`config.mk`:
```
export PLATFORM = asap7
export DESIGN_NAME = jk_register_bank
export DESIGN_NICKNAME = d
export VERILOG_FILES = /design/src/rtl/jk_register_bank.sv
export SDC_FILE = /design/constraint.sdc
export NUM_CORES = 1
export LEC_CHECK = 0
export BUFFER_PORTS_ARGS = -buffer_cell BUFx2_ASAP7_75t_R
export CAP_MARGIN = 20
export CORE_AREA = 1 1 8.6 8.8
export CORNER = BC
export DETAILED_ROUTE_END_ITERATION = 12
export DIE_AREA = 0 0 9.6 9.8
export PLACE_DENSITY_LB_ADDON = 0.15
export SLEW_MARGIN = 20
export SYNTH_ARGS = -nofsm -noshare
export SYNTH_HDL_FRONTEND = slang
export SYNTH_SLANG_ARGS = --single-unit
export TNS_END_PERCENT = 5
```
`constraint.sdc`:
```
# times in ps, capacitances in fF
create_clock -name clock -period 580 [get_ports clock]
set_clock_uncertainty 15 [all_clocks]
set_input_delay 58 -clock clock [delete_from_list [all_inputs] [get_ports clock]]
set_output_delay 58 -clock clock [all_outputs]
set_load 0.5 [all_outputs]
```
`src/rtl/jk_register_bank.sv`:
```
// jk_register_bank
// A bank of WIDTH JK-style bits with four operating modes, selected per cycle:
//   00 JK    : per-bit hold / clear / set / toggle from j and k
//   01 load  : parallel load from load_data
//   10 count : wrapping up-counter that returns to 0 after MAX_COUNT
//   11 shift : left shift, serial_in enters at bit 0
//
// Ports
//   clock      : rising-edge clock for all state
//   reset      : synchronous, active-high; clears q and changed
//   enable     : update qualifier; 0 holds q and forces changed low
//   mode       : operation select (see above)
//   j, k       : per-bit JK inputs (JK mode)
//   load_data  : parallel load value (load mode)
//   serial_in  : shift input (shift mode)
//   q, q_bar   : registered bank state and its complement
//   terminal   : high while counting and q equals MAX_COUNT
//   serial_out : current MSB of q
//   changed    : one-cycle pulse after an enabled edge that altered q
module jk_register_bank #(
  parameter int               WIDTH     = 8,
  parameter logic [WIDTH-1:0] MAX_COUNT = {WIDTH{1'b1}}
) (
  input  logic             clock,
  input  logic             reset,
  input  logic             enable,
  input  logic [1:0]       mode,
  input  logic [WIDTH-1:0] j,
  input  logic [WIDTH-1:0] k,
  input  logic [WIDTH-1:0] load_data,
  input  logic             serial_in,
  output logic [WIDTH-1:0] q,
  output logic [WIDTH-1:0] q_bar,
  output logic             terminal,
  output logic             serial_out,
  output logic             changed
);

  localparam logic [1:0] MODE_JK    = 2'b00;
  localparam logic [1:0] MODE_LOAD  = 2'b01;
  localparam logic [1:0] MODE_COUNT = 2'b10;
  localparam logic [1:0] MODE_SHIFT = 2'b11;

  logic [WIDTH-1:0] q_next;

  // JK characteristic equation: a set bit survives unless k, a clear bit
  // rises when j; j=k=1 therefore toggles.
  function automatic logic [WIDTH-1:0] jk_apply(
    input logic [WIDTH-1:0] cur,
    input logic [WIDTH-1:0] jv,
    input logic [WIDTH-1:0] kv
  );
    return (cur & ~kv) | (~cur & jv);
  endfunction

  // A value above MAX_COUNT (reachable via load or JK) wraps straight to 0
  // rather than counting up through the illegal range.
  function automatic logic [WIDTH-1:0] count_apply(input logic [WIDTH-1:0] cur);
    if (cur >= MAX_COUNT) begin
      return '0;
    end
    return cur + WIDTH'(1);
  endfunction

  always_comb begin
    q_next = q;
    case (mode)
      MODE_JK:    q_next = jk_apply(q, j, k);
      MODE_LOAD:  q_next = load_data;
      MODE_COUNT: q_next = count_apply(q);
      MODE_SHIFT: q_next = {q[WIDTH-2:0], serial_in};
      default:    q_next = q;
    endcase
  end

  // Stage 0: bank state and change flag
  always_ff @(posedge clock) begin
    if (reset) begin
      q       <= '0;
      changed <= 1'b0;
    end else if (enable) begin
      q       <= q_next;
      changed <= (q_next != q);
    end else begin
      changed <= 1'b0;
    end
  end

  assign q_bar      = ~q;
  assign terminal   = (mode == MODE_COUNT) && (q == MAX_COUNT);
  assign serial_out = q[WIDTH-1];

endmodule

```
# Word level (Yosys, flattened, before mapping)
# Index checks and enable logic that the tools add are counted.
# totals
inputBits	30
regBits	9
elab_cells	23
output_inout_bits	19
# classes
bitwise_logic	6
order_cmp	1
add_sub_neg	1
n_eq_ne	5
n_mux	5
reduce_logical	3
# op_table
cell	count
8-bit case mux with 4 select lines	1
8-bit bitwise AND	2
8-bit two-way mux	2
8-bit NOT	2
8-bit by 1-bit adder with 8-bit output, second input constant	1
8-bit == test, second input constant	1
8-bit >= comparator, second input constant	1
8-bit != test	1
8-bit OR	1
2-bit == test, second input constant	2
2-bit by 1-bit == test with 1-bit output, second input constant	1
2-bit logical NOT	1
1-bit two-way mux	2
2-bit OR reduction	1
1-bit logical AND	1
1-bit NOT	1

# Depth between registers and ports, before layout
# Gate-level depths: netlist (run 1).
# logic_depth
depth_word	6
mapped_depth	9
mapped_depth_nobuf	7

# Least setup slack after synthesis (run 1)
# OpenSTA, ideal clock, no wires.
# synth_timing
kind	input -> register
start	in mode[1]
end	reg changed
setup_ps	10.1
stages	8
t_required_ps	554.9
t_arrival_ps	245.3
slack_ps	309.6
n_path_buf	1
cell_sequence	BUFx2 -> INVx1 -> AND3x1 -> OR4x1 -> OA211x2 -> OA211x2 -> OR5x1 -> OA211x2
# synth_via
elab_chain_cells	3
elab_cells_between_ends	6
cone_classes	eq/ne: 4; mux: 1; reduce/logical: 1
# synth_rtl
element	line_no	text
start: declaration	27	input logic [1:0] mode,
2-bit == test, or another cell as far along	67	case (mode)
8-bit case mux with 4 select lines *	67	
8-bit != test *	83	changed <= (q_next != q);
end signal: assignment	83	
end: declaration	36	output logic changed
# Mark *: on every way between the ends. The rest lies on a longest branch, timed or not.
# A chain may end at the register's enable or synchronous reset.

# Final worst setup path (run 1)
# layout_timing
start	reg q[1]
end	reg changed
# layout_via
elab_chain_cells	6
elab_cells_between_ends	11
cone_classes	add/sub: 1; order compare: 1; eq/ne: 1; mux: 4; bitwise: 4
# layout_rtl
element	line_no	text
start: declaration	32	output logic [WIDTH-1:0] q,
start signal: assignment	82	q <= q_next;
8-bit >= comparator	59	if (cur >= MAX_COUNT) begin
1-bit two-way mux	59	
1-bit two-way mux	67	
8-bit two-way mux	62	return cur + WIDTH'(1);
8-bit case mux with 4 select lines	67	
8-bit != test *	83	
# Mark *: on every way between the ends. The rest lies on a longest branch, timed or not. The select of a mux whose other input is x is not followed.

==> results of run 1 <==
synthesized netlist by cell type (4+ instances only):
cell,instances
NAND2x1,20
INVx1,17
AO21x1,15
OA211x2,12
OA21x2,11
BUFx2,10
AND3x1,9
DFFHQNx1,9
NOR2x1,9
OAI21x1,8
AND2x2,6
AO221x1,5
OR3x1,5
OR4x1,4
cells in the final DEF (no fill, tap or decap), drive strengths merged:
| cell | Yosys | final |
|---|---|---|
| OA21 | 11 | 11 |
| OA22 | 1 | 1 |
| XNOR2 | 3 | 3 |
| AO32 | 1 | 1 |
| OR2 | 2 | 2 |
| OR3 | 5 | 5 |
| OAI21 | 8 | 8 |
| AO221 | 5 | 5 |
| AOI211 | 2 | 2 |
| NOR2 | 9 | 9 |
| OR4 | 4 | 4 |
| DFFHQN | 9 | 9 |
| BUF | 13 | 52 |
| AO21 | 15 | 15 |
| AOI21 | 3 | 3 |
| INV | 17 | 17 |
| AND3 | 9 | 9 |
| AND2 | 6 | 6 |
| NAND2 | 20 | 20 |
| OA211 | 12 | 12 |
| AO211 | 1 | 1 |
| OR5 | 1 | 1 |
flip-flops by register name (all words and copies together) (netlist names):
| register | flops |
|---|---|
| changed | 1 |
| q | 8 |
power breakdown:
group / internal, uW / leakage (uW) / switching [uW]
Clock: 9.14 / 0.000174 / 9.31
Combinational: 21.9 / 0.0104 / 17.5
Sequential: 25.4 / 0.00145 / 4.49
Total: 56.5 / 0.0120 / 31.3
worst paths after layout:
kind         depth (start not counted)            endpoint  slack, ps
max                                  7  changed$_SDFF_PP0_        295
min                                  2   q[2]$_SDFFE_PP0P_         27
max reg2reg                          7  changed$_SDFF_PP0_        295
min reg2reg                          2   q[2]$_SDFFE_PP0P_         44
kinds of logic (layout without fill, tap and decap cells):
group | after synthesis | count (layout) | share of synthesized area [%]
flip-flops | 9 | 9 | 15.7
AND/OR/NAND/NOR | 56 | 56 | 29.9
buffers and inverters | 30 | 69 | 11.3
AO/OA/AOI/OAI | 59 | 59 | 40.2
XOR/XNOR | 3 | 3 | 2.89
cell type report:
class / count / area share, %
multi-input cells: 118 / 58.0
flip-flops and latches: 9 / 12.5
repair buffers: 48 / 16.7
well taps: 56 / 7.79
clock buffers: 4 / 1.39
inverters: 17 / 3.55
layer usage:
layer  vias up  wire length, um
M6           0                0
M1         630                -
M4          33               29
M2         808              170
M5           0               32
M3          76              205
M7           -                0
per-stage QoR:
step	util, %	instance area (um^2)	power, uW	worst slack (ps)
after global placement	36.1	20.7	70.1	283
after CTS	36.7	21.0	87.9	295
after floorplan	-	16.7	60.3	310
after detailed placement	36.1	20.7	70.3	279
final	36.7	21.0	87.8	295
after global routing	36.7	21.0	90.8	288
==> metrics.csv, run 1 <==
metric,value,unit
status,"finished, final reports clean",
average wire per standard cell,1.74,um
CP startpoint kind,register,
first-pass GRT wire length,710,um
Initial Utilization,29.2,%
Hold/Removal Path Class,in2reg,
fin nets,227,
Worst-Margin Slew,73.5,ps
post-synthesis register bit count,9,
M3 global-route usage,11.3,%
pwr dens,4190,nW/um^2
Final Hold Viols,0,
"Remaining Overflow, GRT",0,
DR vias/cell,6.14,
core area,57.2,um^2
leakage power,0.0120,uW
Routability Congestion,0.494,
max-slew violations,0,
total routed wirelength,438,um
shortest period the worst path allows,285,ps
critical path launch point,q[1]$_SDFFE_PP0P_,
Most Crowded Layer GR,M2,
max-cap violations,0,
clk buf depth,2,
Avg Inst Size Synth,0.106,um^2
worst path arrival time,299,ps
Initial DRT Pass Iterations,2,
post-synthesis instance total,157,
vias in the first global route,1526,
sequential share of the synthesized area,15.7,%
post-synth top area cell,DFFHQNx1,
number of library cell types mapped by synthesis,24,
fraction of layout cells with a size suffix above 1,44.9,%
clock root buffer master,BUFx2,
gr usage total,5.95,%
Post-Layout Cell Count,252,
worst vdd ir,0.596,mV
CP cell instances,OR4x1 -> OA21x2 -> OR4x1 -> OA211x2 -> OA211x2 -> OR5x1 -> OA211x2,
Num CTS Buffers,3,
TritonCTS clock tree,built,
Syn Nets,187,
RSZ-0062 raised after global routing,false,
Peak Freq,3510,MHz
drt drc,0,
Die Y-Extent,9.80,um
clk sinks,9,
Placed Cells,248,
Crit. End Element,register,
ant diodes,0,
final setup TNS,0,ps
via count,1547,
crit-path max cell delay,66,ps
Syn-to-layout area delta,25.7,%
most area-consuming cells after synthesis,"DFFHQNx1 (16%), NAND2x1 (10%), OA211x2 (8.4%)",
area occupied by multi-input gates,12.2,um^2
largest net degree at the start of global routing,20,
CP max-delay cell,DFFHQNx1,
DRT iter0 DRCs,15,
Rows,28,
grt M4 use,1.43,%
worst r2r src,q[1]$_SDFFE_PP0P_,
Worst Path Buf+Inv,0,
# hold bufs at CTS,0,
setup bufs post-CTS,0,
Fillers,312,
Slew HR,77.0,%
Main synth FF type,DFFHQNx1,
Global Route M2 Usage,13.0,%
Die Wd,9.60,um
number of I/O port buffers,48,
Resized cells post-CTS,0,
H-tree levels,1,
"FFs w/ async S/R, synth",0,%
worst-skew pair later-pin latency,29,ps
post-route ant nets,0,
Final Setup Violations,0,
Tcrit/Tclk final,49.2,%
WS Path Type,reg2reg,
"Reg clk slew, reported paths",15,ps
Syn Std Cell Area,16.7,um^2
die area,94.1,um^2
worst-path fanout max,12,
CP required,594,ps
Reg area,2.62,um^2
"delay-heaviest family, CP",simple AND/OR/NAND/NOR gates,
# IOs,49,
post-synth top area share,15.7,%
dpl hpwl,364,um
yosys warns,1,
hold path startpoint,reset,
Min Hold Slack,26.8,ps
most frequent CP cell,OA211x2,
No activity file was read; power rests on OpenSTA's default activity.
==> run 2, diff against run 1 <==
- ABC_AREA: not set -> 1
- CORE_AREA: 1 1 8.6 8.8 -> 1 1 8.9 9.1
- DIE_AREA: 0 0 9.6 9.8 -> 0 0 9.9 10.1
- clock period: 580 -> 300 ps (I/O delays scaled with it)
==> run 2 against run 1 <==
Sequential share of layout area fell by 0.79 points. Via count fell by 2.3%. Register-to-register slack got worse by 220 ps. Clock power rose by 96%. Hold slack got worse by 24 ps. Setup slack got worse by 220 ps. Utilization fell by 0.18 points. Wire length fell by 7.1%. Synthesized area rose by 7.1%. Critical path depth fell by 2. Cell count rose by 4.8%. Critical endpoint is now terminal. Largest cell class unchanged.
==> metrics.csv, run 2 <==
metric,value,unit,change
status,"finished, final reports clean",,
drt drc,0,,unchanged
Avg Inst Size Synth,0.109,um^2,+3.1%
Global Route M2 Usage,12.0,%,-0.94 points
post-synth top area cell,DFFHQNx1,,
Tcrit/Tclk final,75.4,%,
"FFs w/ async S/R, synth",0,%,unchanged
post-synthesis register bit count,9,,unchanged
gr usage total,5.08,%,-0.87 points
DR vias/cell,5.73,,-6.7%
setup ws final,73.8,ps,-221 ps
grt M4 use,1.82,%,+0.39 points
max-slew violations,0,,unchanged
first-pass GRT wire length,646,um,-9.0%
Post-Layout Cell Count,264,,+4.8%
R2R Path End,changed$_SDFF_PP0_,,
worst r2r src,q[0]$_SDFFE_PP0P_,,
R2R depth,10,,+3
Compound-Gate Fraction of Synth Area,36.2,%,-4.0 points
CP startpoint kind,register,,
Reg area,2.62,um^2,unchanged
sequential share of the synthesized area,14.7,%,-1.0 points
most area-consuming cells after synthesis,"DFFHQNx1 (15%), AOI21x1 (9.2%), OAI21x1 (9.2%)",,
average wire per standard cell,1.54,um,-11%
worst-skew pair later-pin latency,29,ps,about the same
TritonCTS clock tree,built,,
Syn Std Cell Area,17.8,um^2,+7.1%
worst vdd ir,1.02,mV,+71%
Worst-Margin Slew,63.5,ps,-10.0 ps
reg2reg setup slack,77,ps,-218 ps
H-tree levels,1,,unchanged
via count,1512,,-2.3%
number of I/O port buffers,48,,unchanged
Net Sw Frac,40.3,%,+4.6 points
total routed wirelength,407,um,-7.1%
max-cap violations,0,,unchanged
Syn Nets,193,,+3.2%
core area,61.3,um^2,+7.3%
area occupied by multi-input gates,12.8,um^2,+4.9%
number of flip-flops in the largest register,8,,unchanged
Seq pwr share,33.1,%,-1.0 points
M3 global-route usage,9.00,%,-2.3 points
"Reg clk slew, reported paths",15,ps,about the same
post-route ant nets,0,,unchanged
simple-gate share of the synthesized area,33.5,%,+3.6 points
WS Path Type,reg2out,,
clock root buffer master,BUFx2,,
Main synth FF type,DFFHQNx1,,
worst-path fanout max,8,,-4
Num CTS Buffers,3,,unchanged
Routability Congestion,0.518,,+4.7%
Final Setup Violations,0,,unchanged
clk sinks,9,,unchanged
clk buf depth,2,,unchanged
Initial Utilization,29.1,%,-0.050 points
"Remaining Overflow, GRT",0,,unchanged
dpl hpwl,351,um,-3.6%
RSZ-0062 raised after global routing,false,,
"commonest cells after routing, fill and taps aside","BUFx2 (53), INVx1 (18), NAND2x1 (18), OAI21x1 (14), AOI21x1 (14)",,
Setup Slack @ Placement,72.9,ps,-206 ps
yosys warns,1,,unchanged
Post-synth top cells,"INVx1 (18), NAND2x1 (18), AOI21x1 (14), OAI21x1 (14)",,
internal power,106,uW,+87%
Syn-to-layout area delta,25.3,%,
post-synthesis instance total,163,,+3.8%
worst path arrival time,181,ps,-118 ps
Peak Freq,4420,MHz,
Fillers,349,,+12%
Slew HR,80.2,%,+3.1 points
"commonest non-fill, non-tap cell in the layout",BUFx2,,
biggest regs,"q x8, changed x1",,
Switching Power,71.2,uW,+130%
fraction of layout cells with a size suffix above 1,43.2,%,-1.7 points
leakage power,0.0122,uW,+1.1%
post-layout util,36.5,%,-0.18 points
final setup TNS,0,ps,unchanged
pwr dens,7910,nW/um^2,+89%
largest net degree at the start of global routing,10,,-50%
fin nets,237,,+4.4%
Adder-Cell Fraction of Synth Area,0,%,unchanged
XOR/XNOR share of the synthesized area,1.80,%,-1.1 points
Die Wd,9.90,um,+3.1%
clock network fraction of total power,20.4,%,-0.6 points
Comb power frac,46.6,%,+1.7 points
Top reg by flops,q,,
number of library cell types mapped by synthesis,24,,unchanged
largest family of logic cells by synthesized area,compound AO/OA/AOI/OAI gates,,
Crit. End Element,output port,,
Hold/Removal Path Class,in2reg,,
die area,100,um^2,+6.3%
post-synth top area share,14.7,%,-1.0 points
Most Crowded Layer GR,M2,,
end of the critical path,terminal,,
critical path launch point,q[0]$_SDFFE_PP0P_,,
shortest period the worst path allows,226,ps,
ant diodes,0,,unchanged
DRT iter0 DRCs,32,,+17
vias in the first global route,1469,,-3.7%
# IOs,49,,unchanged
CP required,255,ps,-339 ps
Rows,29,,+3.6%
Die Y-Extent,10.1,um,+3.1%
Initial DRT Pass Iterations,3,,+1
Placed Cells,259,,+4.4%
Final Hold Viols,0,,unchanged
## run 2: layer usage
metal	wire length, um	vias to the layer above
M4	38	22
M1	-	618
M7	0	-
M6	0	0
M3	171	68
M2	180	804
M5	17	0
## run 2: layout make-up
class                   count  share of cell area (%)
clock buffers               4                    1.30
inverters                  29                    6.39
multi-input cells         115                    57.0
flip-flops and latches      9                    11.7
well taps                  58                    7.56
repair buffers             49                    16.0
## run 2: per-stage QoR
step                power [uW]  area [um^2]  hold WS, ps
floorplan                  125         17.8         10.3
global placement           143         22.0         30.2
detailed placement         143         22.0         30.2
CTS                        179         22.4         3.03
global route               184         22.4         3.24
finish                     177         22.4         2.79
## run 2: worst max-delay path, stage by stage (launching register included)
cell,delay (ps)
DFFHQNx1,63
NOR2x2,23
NAND2x2,25
NOR2x2,14
AND3x1,13
BUFx2,13
## run 2: worst min-delay path by stage
| stage | slack [ps] | cells past startpoint | endpoint | from |
|---|---|---|---|---|
| 2_1_floorplan | 10 | 1 | q[0]$_SDFFE_PP0P_ | reset |
| 3_3_place_gp | 30 | 2 | q[3]$_SDFFE_PP0P_ | reset |
| 3_5_place_dp | 30 | 2 | q[3]$_SDFFE_PP0P_ | reset |
| 4_1_cts | 3 | 2 | q[1]$_SDFFE_PP0P_ | enable |
| 5_1_grt | 3 | 2 | q[1]$_SDFFE_PP0P_ | enable |
| 6_report | 3 | 2 | q[1]$_SDFFE_PP0P_ | enable |
## run 2: logic make-up after synthesis
logic type | count (synthesis)
AO/OA/AOI/OAI | 55
XOR/XNOR | 2
buffers and inverters | 39
flip-flops | 9
AND/OR/NAND/NOR | 58
## run 2: power groups by stage
| stage | combinational [uW] | sequential [uW] | clock [uW] |
|---|---|---|---|
| global route | 86.6 | 59.1 | 38.2 |
| global placement | 83.1 | 60.0 | 0 |
| floorplan | 72.1 | 52.9 | 0 |
| CTS | 83.3 | 58.6 | 36.7 |
| finish | 82.4 | 58.5 | 36.0 |
| detailed placement | 82.9 | 60.0 | 0 |
## run 2: what timing repair did
item | CTS | global route
gates resized for setup | 0 | 0
setup buffers | 0 | 0
hold buffers | 1 | 0
hold endpoints to repair | 3 | 0
endpoints found under the setup margin | 0 | 0
==> run 3, diff against run 2 <==
- clock period: 300 -> 195 ps (I/O delays scaled with it)
==> run 3 against run 2 <==
Die area is the same. Wire length grew 1.7%. Sequential power grew 39%. Setup slack lost 72 ps. Largest cell class unchanged. Clock-buffer cell count is the same. Cell count grew 9.8%. Flip-flop and latch count is the same.
==> metrics.csv, run 3 (synthesis results as in run 2) <==
metric,value,unit,change
status,"finished, final reports clean",,
Min Hold Slack,6.28,ps,+3.48 ps
average wire per standard cell,1.43,um,-7.4%
CP max-delay cell,DFFHQNx1,,
Syn-to-layout area delta,38.3,%,
vias in the first global route,1513,,+3.0%
Peak Freq,5180,MHz,
CP required,201,ps,-54 ps
shortest period the worst path allows,193,ps,
clk buf depth,2,,unchanged
Tcrit/Tclk final,99.0,%,
CP startpoint kind,register,,
Seq pwr share,28.0,%,-5.1 points
DRT iter0 DRCs,19,,-41%
Hold/Removal Path Class,in2reg,,
max-slew violations,0,,unchanged
"Reg clk slew, reported paths",14,ps,about the same
H-tree levels,1,,unchanged
"commonest non-fill, non-tap cell in the layout",BUFx2,,
ant diodes,0,,unchanged
core area,61.3,um^2,unchanged
"Remaining Overflow, GRT",0,,unchanged
Comb power frac,53.7,%,+7.1 points
first-pass GRT wire length,684,um,+5.9%
Worst Path Buf+Inv,2,,+1
post-layout util,40.3,%,+3.8 points
Final Setup Violations,0,,unchanged
largest net degree at the start of global routing,10,,unchanged
"delay-heaviest family, CP",flip-flops,,
post-route ant nets,0,,unchanged
internal power,179,uW,+69%
Rows,29,,unchanged
Switching Power,112,uW,+57%
"commonest cells after routing, fill and taps aside","BUFx2 (55), BUFx3 (23), INVx1 (18), NAND2x1 (18)",,
total routed wirelength,414,um,+1.7%
WS Path Type,reg2reg,,
Routability Congestion,0.512,,-1.1%
Initial Utilization,29.1,%,unchanged
Die Wd,9.90,um,unchanged
Num CTS Buffers,3,,unchanged
clk sinks,9,,unchanged
Final Hold Viols,0,,unchanged
clock root buffer master,BUFx2,,
Die Y-Extent,10.1,um,unchanged
Crit. End Element,register,,
drt drc,0,,unchanged
dpl hpwl,369,um,+5.3%
fraction of layout cells with a size suffix above 1,50.0,%,+6.8 points
CP cell instances,BUFx3 -> INVx1 -> AO22x1 -> NOR3x1 -> XOR2x2 -> OAI21x1 -> NOR2x1 -> AOI21x1,,
via count,1538,,+1.7%
die area,100,um^2,unchanged
number of flip-flops in the largest register,8,,unchanged
worst vdd ir,1.80,mV,+77%
clock network fraction of total power,18.3,%,-2.1 points
RSZ-0062 raised after global routing,true,,
worst-skew pair later-pin latency,28,ps,about the same
biggest regs,"q x8, changed x1",,
Net Sw Frac,38.4,%,-1.9 points
Slew HR,81.7,%,+1.6 points
Worst-Margin Slew,58.5,ps,-4.97 ps
worst-path fanout max,7,,-1
gr usage total,5.37,%,+0.29 points
crit-path max cell delay,45,ps,-17 ps
pwr dens,11800,nW/um^2,+49%
max-cap violations,0,,unchanged
leakage power,0.0147,uW,+21%
TritonCTS clock tree,built,,
Initial DRT Pass Iterations,2,,-1
fin nets,263,,+11%
DR vias/cell,5.30,,-7.4%
Top reg by flops,q,,
number of I/O port buffers,48,,unchanged
# IOs,49,,unchanged
worst path arrival time,199,ps,+18 ps
==> run 3: cell types whose count changed in the layout (fill, tap and decap cells not counted), sizes merged <==
cell and delta:
BUF +26
==> run 3: routing by layer <==
metal	routed length, um	share of wire (%)	track usage (%)
M2	192	46	13.3
M3	163	39	9.06
M5	22	5.3	2.07
M6	0	0	0
M7	0	0	0
M4	36	8.7	1.95
==> run 3: worst paths after layout <==
kind | from | endpoint | slack (ps) | cells past startpoint
worst max register to register | q[0]$_SDFFE_PP0P_ | changed$_SDFF_PP0_ | 2 | 8
worst min register to register | q[3]$_SDFFE_PP0P_ | q[3]$_SDFFE_PP0P_ | 47 | 2
worst min-delay path | enable | q[1]$_SDFFE_PP0P_ | 6 | 3
worst max-delay path | q[0]$_SDFFE_PP0P_ | changed$_SDFF_PP0_ | 2 | 8
==> run 3: worst register-to-register path, stage delays in order (launching register included) <==
cell and delay, ps:
DFFHQNx1 45, BUFx3 24, INVx1 16, AO22x1 24, NOR3x1 12, XOR2x2 23
OAI21x1 7, NOR2x1 11, AOI21x1 9
==> run 3: repair_timing <==
action / CTS / global route
hold buffers: 3 / 0
endpoints found under the hold margin: 4 / 0
endpoints found under the setup margin: 2 / 2
setup buffers: 1 / 1
gates cloned: 0 / 0
pin swaps: 1 / 3
gates resized for setup: 1 / 0
==> run 3: power groups by stage <==
stage	Clock (uW)	Combinational, uW	Sequential [uW]
CTS	53.9	156	81.7
detailed placement	0	153	83.6
global placement	0	153	83.5
finish	53.3	156	81.4
floorplan	0	111	81.4
global route	57.3	164	81.7
==> run 3: layout make-up <==
type / count / area [um^2]
Clock buffer: 4 / 0.292
Fill cell: 355 / 36.6
Inverter: 29 / 1.43
Multi-Input combinational cell: 115 / 12.8
Sequential cell: 9 / 2.64
Tap cell: 58 / 1.69
Timing Repair Buffer: 75 / 5.88
==> run 3: per-stage QoR <==
stage	setup WS [ps]	TNS, ps	power [uW]	std cells	instance area, um^2
final	1.95	0	291	290	24.7
after global routing	-5.63	-5.63	303	290	24.7
after CTS	0.279	0	291	289	24.5
after detailed placement	-8.20	-13.8	237	281	23.9
after global placement	-5.37	-7.03	237	281	23.9
after floorplan	-6.03	-6.96	192	163	17.8
